File: src/rtl/adc_sequencer_pkg.sv
// Shared types and constants for the ADC scan sequencer.
package adc_sequencer_pkg;

    localparam int CHAN_W            = 5;
    localparam int DATA_W            = 12;
    localparam int MAX_CHANNELS      = 32;

    localparam int DEF_NUM_CHANNELS  = 32;
    localparam int DEF_SETTLE_CYCLES = 16;
    localparam int DEF_AVG_LOG2      = 2;
    localparam int DEF_TIMEOUT       = 1023;

    typedef enum logic [2:0] {
        ST_IDLE,
        ST_SEARCH,
        ST_SETTLE,
        ST_CONVERT,
        ST_WAIT,
        ST_EMIT
    } seq_state_t;

    // Mask of channels that physically exist; higher mask bits are ignored.
    function automatic logic [MAX_CHANNELS-1:0] valid_bits(input int n);
        logic [MAX_CHANNELS-1:0] m;
        m = '0;
        for (int i = 0; i < MAX_CHANNELS; i++) begin
            if (i < n) m[i] = 1'b1;
        end
        return m;
    endfunction

endpackage

File: src/rtl/adc_seq_accum.sv
// Sample counter and accumulator for one channel visit; avg is the truncated mean.
// Latency: clr/add take effect on the next clock; avg and count_done are combinational views of state.
// Backpressure: none, the sequencer FSM alone decides when to add or clear.
module adc_seq_accum
    import adc_sequencer_pkg::*;
#(
    parameter int AVG_LOG2 = DEF_AVG_LOG2
) (
    input  logic              wb_clk_i,
    input  logic              wb_rst_n_i,
    input  logic              clr,
    input  logic              add,
    input  logic [DATA_W-1:0] data,
    output logic              count_done,
    output logic [DATA_W-1:0] avg
);

    localparam int ACC_W = DATA_W + AVG_LOG2;
    localparam int CNT_W = AVG_LOG2 + 1;
    localparam logic [CNT_W-1:0] LAST_SAMPLE = CNT_W'((1 << AVG_LOG2) - 1);
    localparam logic [CNT_W-1:0] CNT_ONE     = CNT_W'(1);

    logic [ACC_W-1:0] acc;
    logic [CNT_W-1:0] cnt;

    always_ff @(posedge wb_clk_i or negedge wb_rst_n_i) begin
        if (!wb_rst_n_i) begin
            acc <= '0;
            cnt <= '0;
        end else if (clr) begin
            acc <= '0;
            cnt <= '0;
        end else if (add) begin
            acc <= acc + ACC_W'(data);
            cnt <= cnt + CNT_ONE;
        end
    end

    // High while the sample being added now is the last of the set.
    assign count_done = (cnt == LAST_SAMPLE);
    assign avg        = acc[ACC_W-1 -: DATA_W];

endmodule

File: src/rtl/adc_sequencer.sv
// Round-robin ADC scan: select, settle, start/wait per conversion, average, one result strobe per channel visit.
// Latency: adc_strb one cycle after the final adc_done_i; strobes are at least SETTLE_CYCLES+4 cycles apart.
// Backpressure: none; consumers must take each strobe, run=0 stops after the channel in progress.
module adc_sequencer
    import adc_sequencer_pkg::*;
#(
    parameter int NUM_CHANNELS  = DEF_NUM_CHANNELS,
    parameter int SETTLE_CYCLES = DEF_SETTLE_CYCLES,
    parameter int AVG_LOG2      = DEF_AVG_LOG2,
    parameter int TIMEOUT       = DEF_TIMEOUT
) (
    input  logic                    wb_clk_i,
    input  logic                    wb_rst_n_i,
    input  logic                    run,
    input  logic [MAX_CHANNELS-1:0] chan_mask,
    output logic [CHAN_W-1:0]       adc_chsel_o,
    output logic                    adc_start_o,
    input  logic                    adc_done_i,
    input  logic [DATA_W-1:0]       adc_data_i,
    output logic                    adc_strb,
    output logic [CHAN_W-1:0]       adc_channel,
    output logic [DATA_W-1:0]       adc_result,
    output logic                    conv_timeout,
    output logic                    seq_busy
);

    localparam logic [MAX_CHANNELS-1:0] VALID_MASK = valid_bits(NUM_CHANNELS);
    localparam logic [CHAN_W-1:0] LAST_CH     = CHAN_W'(NUM_CHANNELS - 1);
    localparam logic [CHAN_W-1:0] CH_ONE      = CHAN_W'(1);
    localparam logic [7:0]        SETTLE_LAST = 8'(SETTLE_CYCLES - 1);
    localparam logic [15:0]       TMO_LIMIT   = 16'(TIMEOUT);

    seq_state_t        state, state_nxt;
    logic [CHAN_W-1:0] chsel, chsel_nxt;
    logic [CHAN_W-1:0] ptr, ptr_nxt;
    logic [CHAN_W-1:0] scnt, scnt_nxt;
    logic [7:0]        settle_cnt, settle_nxt;
    logic [15:0]       tmo_cnt, tmo_nxt;
    logic [CHAN_W-1:0] chan_q;
    logic [DATA_W-1:0] result_q;

    logic              acc_clr;
    logic              acc_add;
    logic              acc_done;
    logic [DATA_W-1:0] acc_avg;

    function automatic logic [CHAN_W-1:0] next_ch(input logic [CHAN_W-1:0] c);
        return (c == LAST_CH) ? '0 : c + CH_ONE;
    endfunction

    adc_seq_accum #(
        .AVG_LOG2   (AVG_LOG2)
    ) u_accum (
        .wb_clk_i   (wb_clk_i),
        .wb_rst_n_i (wb_rst_n_i),
        .clr        (acc_clr),
        .add        (acc_add),
        .data       (adc_data_i),
        .count_done (acc_done),
        .avg        (acc_avg)
    );

    always_ff @(posedge wb_clk_i or negedge wb_rst_n_i) begin
        if (!wb_rst_n_i) begin
            state      <= ST_IDLE;
            chsel      <= '0;
            ptr        <= '0;
            scnt       <= '0;
            settle_cnt <= '0;
            tmo_cnt    <= '0;
            chan_q     <= '0;
            result_q   <= '0;
        end else begin
            state      <= state_nxt;
            chsel      <= chsel_nxt;
            ptr        <= ptr_nxt;
            scnt       <= scnt_nxt;
            settle_cnt <= settle_nxt;
            tmo_cnt    <= tmo_nxt;
            if (state == ST_EMIT) begin
                chan_q   <= chsel;
                result_q <= acc_avg;
            end
        end
    end

    always_comb begin
        state_nxt    = state;
        chsel_nxt    = chsel;
        ptr_nxt      = ptr;
        scnt_nxt     = scnt;
        settle_nxt   = settle_cnt;
        tmo_nxt      = tmo_cnt;
        acc_clr      = 1'b0;
        acc_add      = 1'b0;
        adc_start_o  = 1'b0;
        conv_timeout = 1'b0;
        adc_strb     = 1'b0;

        case (state)
            ST_IDLE: begin
                if (run && |(chan_mask & VALID_MASK)) begin
                    state_nxt = ST_SEARCH;
                    ptr_nxt   = next_ch(chsel);
                    scnt_nxt  = '0;
                end
            end
            ST_SEARCH: begin
                // One channel per cycle; NUM_CHANNELS misses means the mask emptied.
                if (chan_mask[ptr]) begin
                    chsel_nxt  = ptr;
                    acc_clr    = 1'b1;
                    settle_nxt = '0;
                    state_nxt  = ST_SETTLE;
                end else if (scnt == LAST_CH) begin
                    state_nxt = ST_IDLE;
                end else begin
                    ptr_nxt  = next_ch(ptr);
                    scnt_nxt = scnt + CH_ONE;
                end
            end
            ST_SETTLE: begin
                if (settle_cnt == SETTLE_LAST) begin
                    state_nxt = ST_CONVERT;
                end else begin
                    settle_nxt = settle_cnt + 8'd1;
                end
            end
            ST_CONVERT: begin
                adc_start_o = 1'b1;
                tmo_nxt     = 16'd1;
                state_nxt   = ST_WAIT;
            end
            ST_WAIT: begin
                if (adc_done_i) begin
                    acc_add   = 1'b1;
                    state_nxt = acc_done ? ST_EMIT : ST_CONVERT;
                end else if (tmo_cnt == TMO_LIMIT) begin
                    conv_timeout = 1'b1;
                    acc_clr      = 1'b1;
                    state_nxt    = run ? ST_SEARCH : ST_IDLE;
                    ptr_nxt      = next_ch(chsel);
                    scnt_nxt     = '0;
                end else begin
                    tmo_nxt = tmo_cnt + 16'd1;
                end
            end
            ST_EMIT: begin
                adc_strb  = 1'b1;
                state_nxt = run ? ST_SEARCH : ST_IDLE;
                ptr_nxt   = next_ch(chsel);
                scnt_nxt  = '0;
            end
            default: state_nxt = ST_IDLE;
        endcase
    end

    // The fresh average is shown during the strobe cycle, then held in result_q.
    assign adc_chsel_o = chsel;
    assign adc_channel = (state == ST_EMIT) ? chsel   : chan_q;
    assign adc_result  = (state == ST_EMIT) ? acc_avg : result_q;
    assign seq_busy    = (state != ST_IDLE);

endmodule

File: config.mk
export PLATFORM = asap7
export DESIGN_NAME = adc_sequencer
export DESIGN_NICKNAME = d
export VERILOG_FILES = /design/src/rtl/adc_sequencer_pkg.sv /design/src/rtl/adc_seq_accum.sv /design/src/rtl/adc_sequencer.sv
export SDC_FILE = /design/constraint.sdc
export NUM_CORES = 1
export LEC_CHECK = 0
export BUFFER_PORTS_ARGS = -buffer_cell BUFx2_ASAP7_75t_R
export CAP_MARGIN = 20
export CORE_UTILIZATION = 59
export CORNER = WC
export CTS_CLUSTER_DIAMETER = 25
export CTS_CLUSTER_SIZE = 16
export DETAILED_ROUTE_END_ITERATION = 7
export GPL_ROUTABILITY_DRIVEN = 0
export PLACE_DENSITY_LB_ADDON = 0.1
export SETUP_SLACK_MARGIN = 2.0
export SLEW_MARGIN = 20
export SYNTH_ARGS = -nofsm -noshare
export SYNTH_HDL_FRONTEND = slang
export SYNTH_SLANG_ARGS = --single-unit
export TNS_END_PERCENT = 1
File: constraint.sdc
# times in ps, capacitances in fF
create_clock -name wb_clk_i -period 700 [get_ports wb_clk_i]
set_input_delay 35 -clock wb_clk_i [delete_from_list [all_inputs] [get_ports wb_clk_i]]
set_output_delay 35 -clock wb_clk_i [all_outputs]
set_load 2 [all_outputs]
==> results of run 1 <==
-- routing by layer --
metal	routed length (microns)	vias to the layer above	part of all wire	track usage
M6	0	0	0	0
M2	554	3092	0.39	0.2412
M1	-	2131	-	-
M3	707	315	0.49	0.2049
M4	126	55	0.088	0.02703
M7	0	-	0	0
M5	41	2	0.029	0.03085
-- cell usage after synthesis, types with 2 or more instances --
library cell,number
AND2x4,3
OR3x1,37
AND3x1,36
AND4x1,5
INVx2,2
AOI22x1,2
AO32x1,5
BUFx2,17
AOI21x1,16
MAJx2,7
AND5x1,3
BUFx3,5
AO221x1,5
OA211x2,17
AO21x1,37
OA21x2,31
AND2x2,34
NOR2x1,9
OR5x1,7
DFFASRHQNx1,76
OAI21x1,9
INVx1,64
OR2x2,10
AO22x1,5
XNOR2x2,17
OR4x1,15
NAND2x1,55
XOR2x2,11
-- layout by cell type (no fill, tap or decap), types with 11 or more instances in the layout --
master       netlist  routed
OA21x2            31      31
AO21x1            37      37
INVx1             64      64
AND3x1            36      36
NAND2x1           55      55
OA211x2           17      17
OR4x1             15      15
XOR2x2            11      11
XNOR2x2           17      17
DFFASRHQNx1       76      76
BUFx2             17      86
TIEHIx1            1      76
AND2x2            34      34
OR3x1             37      37
AOI21x1           16      16
-- state kept, by name, indices dropped and copies added, names as in the netlist --
name         flops
result_q        12
u_accum.cnt      3
adc_chsel_o      5
chan_q           5
state            3
scnt             5
ptr              5
settle_cnt       8
u_accum.acc     14
tmo_cnt         16
-- repair_timing --
item	4_1_cts	5_1_grt
endpoints found under the hold margin	55	16
gates resized for setup	0	0
hold buffers	2	2
-- per-stage QoR --
step           power, mW    util  area, sq um  hold WS (ps)  setup slack, ps
6_report          0.5785  0.6993        86.11         7.830            72.26
5_1_grt           0.6018  0.6993        86.11         3.360            48.17
4_1_cts           0.5781  0.6941        85.47         6.852            73.11
3_5_place_dp      0.5078  0.6778        83.47         84.44            76.46
3_3_place_gp      0.5018  0.6778        83.47         80.43            82.49
2_1_floorplan     0.4569       -        76.75         6.752            100.1
-- final timing paths --
check / from / end / slack, ps
setup / recovery: ptr[0] / scnt[3] / 72
hold / removal: wb_rst_n_i / result_q[11] / 8
setup reg to reg: ptr[0] / scnt[3] / 72
hold reg to reg: result_q[11] / result_q[11] / 82
max in group asynchronous: wb_rst_n_i / ptr[0] / 514
min in group wb_clk_i: adc_data_i[9] / u_accum.acc[9] / 16
-- critical path, stage by stage, from the launching register on --
cell         delay (ps)
DFFASRHQNx1          90
BUFx2                76
NAND2x1              22
OA211x2              57
OR3x1                47
AND3x1               26
OR4x1                98
AND2x4               63
NAND2x2              45
AO21x1               36
AO32x1               37
-- layout make-up --
type | count | area share
tap | 82 | 0.02777
inverter | 66 | 0.03386
clock buffer | 13 | 0.01947
timing repair buffer | 90 | 0.08060
sequential | 76 | 0.3346
clock inverter | 2 | 0.002032
multi-input combinational | 385 | 0.4631
tie | 76 | 0.03860
-- kinds of logic (layout without fill, tap and decap cells) --
family,count (synthesis),count (layout),share of synthesized area
XOR/XNOR,28,28,0.06112
other,1,76,0.0005954
AO/OA/AOI/OAI,132,132,0.1957
adder cells (fa/ha/maj),8,8,0.01528
AND/OR/NAND/NOR,217,217,0.2707
flip-flops,76,76,0.3921
buffers and inverters,89,171,0.06450
-- power groups by stage --
| stage | clock, mW | combinational [mW] | sequential, mW |
|---|---|---|---|
| 6_report | 0.0707 | 0.342 | 0.166 |
| 5_1_grt | 0.0750 | 0.358 | 0.169 |
| 4_1_cts | 0.0714 | 0.340 | 0.166 |
| 3_5_place_dp | 0 | 0.339 | 0.169 |
| 3_3_place_gp | 0 | 0.334 | 0.168 |
| 2_1_floorplan | 0 | 0.293 | 0.164 |
==> results.md, run 1 <==
- Total CTS buffers: 9
- Area Overhead vs Synth: 17.21%
- Max-Cap Viols: 0
- # Post-CTS Setup Buffers: 0
- Reg2Reg Depth: 10
- Clk buf depth: 2
- Final hold violation count: 0
- Synth area leaders: DFFASRHQNx1 39%, NAND2x1 6.5%, AO21x1 4.4%
- Worst-Margin Slew: 164.5 ps
- Syn_area_per_cell: 0.1333 sq um
- Power per cell area: 6718 nW/um^2
- Leakage power figure: 855.5 nW
- Area of the die: 173.1 sq um
- P_int: 343.9 uW
- CTS tree: done
- Area of the mapped netlist: 73.47 sq um
- Reg area: 28.81 sq um
- Root buffer cell: BUFx4
- Crit path required time: 766 ps
- # rows: 41
- Initial DRC count: 135
- Die Wd: 13.16 microns
- Worst-skew pair later-pin latency: 94 ps
- DR vias: 5595
- Antenna Diode Count: 0
- Pin count of the biggest net entering global routing: 56
- Seq pwr share: 0.287
- Endpoint class of the critical path: register
- Setup TNS: 0 ps
- CTS Sinks: 76
- Asr flop ratio synth: 1.000
- Combinational fraction of design power: 0.590
- Status: finished, final reports clean
- Synth area leader: DFFASRHQNx1
- Clock share of power: 0.122
- Crit path time final: 627.7 ps
- Final slew viol count: 0
- Seq/Total Area, Yosys: 0.3921
- DIE HEIGHT: 13.16 microns
- Via density: 7.082
- Gr usage total: 0.1025
- Startpoint types: register
- H-tree depth: 3
- Fillcell total: 665
- Critical path type: register to register
- Post-route ant nets: 0
- Starting Density: 0.5966
- Hold Crit Class: input port to asynchronous set/reset pin
- Post-Syn Instances: 551
- Nets: 753
- Fin Clk Skew: 6.179 ps
- I/O Buffers: 73
- NetSw: 233.7 uW
- F_max: 1593 MHz
- RSZ-0062 raised after global routing: false
- CP arrival: 693 ps
- Sw frac: 0.4040
- HPWL Detailed: 1.087 mm
- Total gr overflow: 0
- Ys Warns: 1
- Post-synth top flop: DFFASRHQNx1
- Placed cell count: 769
- Vias in the first global route: 5198
- Maximum fanout along the worst path: 18
- Unique cell type count in the Yosys netlist: 39
- Total Wirelength: 1.431 mm
- Wire length of the first global-routing pass: 2.392 mm
- Rel. slew slack: 0.4860
- IO Pins: 74
- Crit share post-route: 0.8968
- FF+latch count, synth: 76
- Core footprint: 123.1 sq um
- Share of cells above drive strength 1: 0.3418
- Maximum VDD drop: 4864 uV
- CTS clock-pin slew for the worst setup and hold paths: 34 ps
- DRC: 0
- Post-route insts no fill: 790
- Average routed wire per standard cell: 1.811 microns
- Synth top area share: 0.3921
- Endpoints failing setup: 0
- Multi-input logic area: 39.88 sq um
- Initial DRT Pass Iterations: 4
Note: power is estimated with default switching activity, not from simulation.
==> run 2: changes to the inputs <==
--- a/config.mk
+++ b/config.mk
@@ -7,7 +7,9 @@
 export LEC_CHECK = 0
 export BUFFER_PORTS_ARGS = -buffer_cell BUFx2_ASAP7_75t_R
 export CAP_MARGIN = 20
-export CORE_UTILIZATION = 59
+export CELL_PAD_IN_SITES_DETAIL_PLACEMENT = 0
+export CELL_PAD_IN_SITES_GLOBAL_PLACEMENT = 1
+export CORE_UTILIZATION = 47
 export CORNER = WC
 export CTS_CLUSTER_DIAMETER = 25
 export CTS_CLUSTER_SIZE = 16
==> results.md, run 2 (synthesis results as in run 1) <==
- Status: finished, final reports clean
- DIE HEIGHT: 14.50 microns (+10%)
- Worst-skew pair later-pin latency: 96 ps (+3 ps)
- Area of the die: 210.3 sq um (+21%)
- Largest reg by FF count: tmo_cnt
- Via density: 6.978 (-1.5%)
- Rel. slew slack: 0.3444 (-0.1416)
- Endpoints failing setup: 0 (unchanged)
- I/O Buffers: 73 (unchanged)
- Nets: 752 (-0.13%)
- Post-CTS Resized: 0 (unchanged)
- Reg2Reg Depth: 9 (-1)
- Vias in the first global route: 5184 (-0.27%)
- Total gr overflow: 0 (unchanged)
- DR vias: 5582 (-0.23%)
- Crit-path cells: BUFx2, NAND2x1, OA211x2, OR3x1, AND3x1, OR4x1, AND3x1, BUFx2, OA211x2
- Power, Total: 577.6 uW (-0.15%)
- Post-CTS Hold Fix Bufs: 5 (+3)
- # rows: 46 (+12%)
- Worst r2r src: ptr[0]
- Crit path depth: 9 (-1)
- WL M3: 720 microns (+1.8%)
- Leakage power figure: 848.3 nW (-0.84%)
- Startpoint types: register
- Max-Cap Viols: 0 (unchanged)
- Placed cell count: 779 (+1.3%)
- Clk buf depth: 2 (unchanged)
- Crit path required time: 789 ps (+23 ps)
- Post-route insts no fill: 800 (+1.3%)
- Max reg flops: 16 (unchanged)
- RR Endpoint: u_accum.acc[1]
- Area Overhead vs Synth: 17.15% (about the same)
- Setup TNS: 0 ps (unchanged)
- Initial DRC count: 103 (-24%)
- Total Wirelength: 1.482 mm (+3.6%)
- Crit share post-route: 0.9097 (+0.01297)
- RSZ-0062 raised after global routing: false
- Worst Path Buf+Inv: 2 (+1)
- R2r setup slk: 63 ps (-9 ps)
- F_max: 1570 MHz (-1.4%)
- Hold_ws: 7.672 ps (-0.1580 ps)
- Total CTS buffers: 9 (unchanged)
- Share of cells above drive strength 1: 0.3418 (unchanged)
- Largest registers: tmo_cnt: 16 flops, u_accum.acc: 14 flops, result_q: 12 flops
- CTS clock-pin slew for the worst setup and hold paths: 36 ps (+2 ps)
- Final slew viol count: 0 (unchanged)
- CP max stage delay: 99 ps (about the same)
- Starting Density: 0.4742 (-0.1224)
- Antenna Diode Count: 0 (unchanged)
- Hold Crit Class: input port to asynchronous set/reset pin
- Wire length on M4: 93 microns (-26%)
- CTS tree: done
- Wire length of the first global-routing pass: 2.430 mm (+1.6%)
- Root buffer cell: BUFx4
- Core footprint: 154.9 sq um (+26%)
- CP arrival: 726 ps (+32 ps)
- H-tree depth: 3 (unchanged)
- Pin count of the biggest net entering global routing: 35 (-38%)
- Final core utilization: 0.5555 (-0.1437)
- CP max-delay cell: OR4x1
- Most common cell after layout, fill and taps aside: BUFx2
- Maximum fanout along the worst path: 19 (+1)
- DRC: 0 (unchanged)
- CP delay by family, top: simple AND/OR/NAND/NOR gates
- DRT M2 WL: 616 microns (+11%)
- Post-route ant nets: 0 (unchanged)
- Final hold violation count: 0 (unchanged)
- IO Pins: 74 (unchanged)
- Average routed wire per standard cell: 1.853 microns (+2.3%)
- Most frequent cells in the layout: 86 x BUFx2, 76 x DFFASRHQNx1, 76 x TIEHIx1
- Die Wd: 14.50 microns (+10%)
- Power per cell area: 6711 nW/um^2 (-0.10%)
- Endpoint class of the critical path: register
- CTS Sinks: 76 (unchanged)
- Fin Clk Skew: 7.227 ps (+1.048 ps)
- Maximum VDD drop: 1799 uV (-63%)
- HPWL Detailed: 1.090 mm (+0.25%)
- Initial DRT Pass Iterations: 4 (unchanged)
- Gr usage total: 0.08726 (-0.01528)
- Crit path time final: 636.8 ps (+9.082 ps)
- Critical path type: register to register
- # Post-CTS Setup Buffers: 0 (unchanged)
- Worst-Margin Slew: 209.8 ps (+45.31 ps)
==> run 2: layer usage <==
metal	global-route usage	up-vias	share of wire
M4	0.02018	60	0.063
M6	0	0	0
M3	0.1726	249	0.49
M2	0.2059	3143	0.42
M5	0.02793	0	0.034
M7	0	-	0
M1	-	2130	-
==> run 2: through the flow <==
step,instance area (sq um),setup slack [ps]
after floorplan,76.75,100.1
after global placement,83.84,76.89
after detailed placement,83.84,66.87
after CTS,86.07,62.09
after global routing,86.07,36.91
final,86.07,63.18
==> run 2: area by class of cell <==
type,instances,area (sq um)
Multi-Input combinational cell,385,39.88
Clock buffer,12,1.531
Timing Repair Buffer,89,6.590
Clock inverter,4,0.3353
Tap cell,92,2.683
Tie cell,76,3.324
Fill cell,885,68.86
Sequential cell,76,28.81
Inverter,66,2.916
==> run 2: power by group <==
group | switching (mW) | total [mW] | internal, mW
clock | 0.0370 | 0.0713 | 0.0343
combinational | 0.168 | 0.340 | 0.172
sequential | 0.0301 | 0.166 | 0.136
total | 0.235 | 0.578 | 0.342
==> run 2: worst max-delay path by stage <==
stage	startpoint	end	slack [ps]
4_1_cts	ptr[0]	u_accum.acc[1]	62
2_1_floorplan	state[1]	tmo_cnt[9]	100
6_report	ptr[0]	u_accum.acc[1]	63
3_5_place_dp	ptr[0]	ptr[0]	67
3_3_place_gp	ptr[0]	ptr[0]	77
5_1_grt	ptr[0]	u_accum.acc[1]	37
==> run 2: worst register-to-register path: cells and delay by family (launching register included) <==
family,cells,stage delay (ps)
AO/OA/AOI/OAI,2,125
buffers and inverters,2,145
flip-flops,1,91
AND/OR/NAND/NOR,5,271
==> run 3: changes to the inputs <==
--- a/config.mk
+++ b/config.mk
@@ -16,6 +16,7 @@
 export DETAILED_ROUTE_END_ITERATION = 7
 export GPL_ROUTABILITY_DRIVEN = 0
 export PLACE_DENSITY_LB_ADDON = 0.1
+export RECOVER_POWER = 50
 export SETUP_SLACK_MARGIN = 2.0
 export SLEW_MARGIN = 20
 export SYNTH_ARGS = -nofsm -noshare
==> results.md, run 3 (synthesis results as in run 1) <==
- Status: finished, final reports clean
- Final Cell Area: 85.95 sq um (-0.14%)
- Power, Total: 577.2 uW (about the same)
- Gr usage total: 0.08726 (unchanged)
- Power per cell area: 6715 nW/um^2 (about the same)
- Post-CTS Resized: 0 (unchanged)
- CP delay by family, top: simple AND/OR/NAND/NOR gates
- R2r setup slk: 63 ps (about the same)
- Startpoint types: register
- Most frequent cells in the layout: 89 x BUFx2, 76 x DFFASRHQNx1, 76 x TIEHIx1
- IO Pins: 74 (unchanged)
- Initial DRT Pass Iterations: 4 (unchanged)
- Final slew viol count: 0 (unchanged)
- Sw frac: 0.4064 (about the same)
- Hold path endpoint: u_accum.acc[9]
- Nets: 752 (unchanged)
- Root buffer cell: BUFx4
- Critical path type: register to register
- Endpoint class of the critical path: register
- Most common cell after layout, fill and taps aside: BUFx2
- Worst r2r src: ptr[0]
- Initial DRC count: 103 (unchanged)
- Largest registers: tmo_cnt: 16 flops, u_accum.acc: 14 flops, result_q: 12 flops
- H-tree depth: 3 (unchanged)
- Maximum VDD drop: 1781 uV (-0.99%)
- RSZ-0062 raised after global routing: false
- Hold_ws: 12.27 ps (+4.603 ps)
- Largest reg by FF count: tmo_cnt
- CP max-delay cell: OR4x1
- Worst setup path startpoint: ptr[0]
- Die Wd: 14.50 microns (unchanged)
- Crit-path cells: BUFx2, NAND2x1, OA211x2, OR3x1, AND3x1, OR4x1, AND3x1, BUFx2, OA211x2
- Endpoints failing setup: 0 (unchanged)
- Total CTS buffers: 9 (unchanged)
- I/O Buffers: 73 (unchanged)
- Seq pwr share: 0.288 (about the same)
- Wire length of the first global-routing pass: 2.430 mm (unchanged)
- Worst Path Buf+Inv: 2 (unchanged)
- CP max stage delay: 99 ps (about the same)
- Core footprint: 154.9 sq um (unchanged)
- M4 usage: 0.02018 (unchanged)
- Crit path time final: 636.8 ps (+0.01950 ps)
- Worst-skew pair later-pin latency: 96 ps (about the same)
- CP arrival: 726 ps (about the same)
- Crit path required time: 789 ps (about the same)
- Final hold violation count: 0 (unchanged)
- HP Start: adc_data_i[9]
- Clk buf depth: 2 (unchanged)
- CTS clock-pin slew for the worst setup and hold paths: 37 ps (about the same)
- Leakage power figure: 844.2 nW (-0.48%)
- RR Endpoint: u_accum.acc[1]
- Crit share post-route: 0.9098 (about the same)
- Worst-Margin Slew: 253.5 ps (+43.75 ps)
- Total Wirelength: 1.482 mm (unchanged)
- Rel. slew slack: 0.2077 (-0.1367)
- DR vias: 5582 (unchanged)
- M3 Use GR: 0.1726 (unchanged)
- Post-route ant nets: 0 (unchanged)
- # Post-CTS Setup Buffers: 0 (unchanged)
- Starting Density: 0.4742 (unchanged)
- P_int: 341.7 uW (about the same)
- Max reg flops: 16 (unchanged)
- Share of cells above drive strength 1: 0.3404 (-0.001412)
- Setup TNS: 0 ps (unchanged)
- Area Overhead vs Synth: 16.99%
- M2 Use GR: 0.2059 (unchanged)
- Clock share of power: 0.123 (about the same)
- Hold Crit Depth: 4
- # rows: 46 (unchanged)
- DRC: 0 (unchanged)
- Maximum fanout along the worst path: 19 (unchanged)
- CTS tree: done
- Vias in the first global route: 5184 (unchanged)
- CTS Sinks: 76 (unchanged)
- Via density: 6.978 (unchanged)
- NetSw: 234.6 uW (about the same)
- Post-Place Cell Area: 83.84 sq um (unchanged)
- Max-Cap Viols: 0 (unchanged)
- F_max: 1570 MHz (about the same)
- Pin count of the biggest net entering global routing: 35 (unchanged)
- Antenna Diode Count: 0 (unchanged)
- Reg2Reg Depth: 9 (unchanged)
- Fin Clk Skew: 7.226 ps (-0.0004300 ps)
- Total gr overflow: 0 (unchanged)
- HPWL Detailed: 1.090 mm (unchanged)
- Area of the die: 210.3 sq um (unchanged)
- Average routed wire per standard cell: 1.853 microns (unchanged)
- Combinational fraction of design power: 0.589 (about the same)
- Hold Crit Class: input port to register
- DIE HEIGHT: 14.50 microns (unchanged)
- Layer with the highest usage: M2
[run 3: through the flow]
stage | util | cells | setup WS, ps
CTS | 0.5555 | 800 | 62.09
floorplan | - | 626 | 100.1
global placement | 0.5411 | 779 | 76.89
finish | 0.5548 | 800 | 63.16
detailed placement | 0.5411 | 779 | 66.87
global route | 0.5548 | 800 | 36.91
[run 3: area by class of cell]
cell class | count | area, sq um
Fill cell | 889 | 68.98
Multi-Input combinational cell | 385 | 39.88
Sequential cell | 76 | 28.81
Timing Repair Buffer | 89 | 6.488
Tie cell | 76 | 3.324
Inverter | 66 | 2.901
Tap cell | 92 | 2.683
Clock buffer | 12 | 1.531
Clock inverter | 4 | 0.3353
[run 3: how the worst max path moves through the flow]
stage          slack, ps        endpoint  depth (start not counted)
2_1_floorplan        100      tmo_cnt[9]                         10
3_3_place_gp          77          ptr[0]                         10
3_5_place_dp          67          ptr[0]                         10
4_1_cts               62  u_accum.acc[1]                          9
5_1_grt               37  u_accum.acc[1]                          9
6_report              63  u_accum.acc[1]                          9
[run 3: what timing repair did]
item,in CTS,in global routing
hold buffers,5,0
endpoints found under the hold margin,43,0
setup endpoints to repair,0,0
[run 3: power by group through the flow]
stage,Clock (mW),Sequential [mW],Combinational (mW)
after CTS,0.0720,0.166,0.341
after global routing,0.0755,0.169,0.358
after floorplan,0,0.164,0.293
after global placement,0,0.168,0.337
after detailed placement,0,0.169,0.340
final,0.0713,0.166,0.340
[run 3: per-layer routing]
layer / vias to the layer above / routed length [microns]
M6: 0 / 0
M5: 0 / 51
M4: 60 / 90
M7: - / 0
M2: 3148 / 618
M3: 244 / 721
M1: 2130 / -
[run 3: tightest hold or removal path: cells and delay by family]
kind            cells  cell delay (ps)
compound gates      1               13
xor+xnor            1               44
simple gates        1               15
buf+inv             1               27
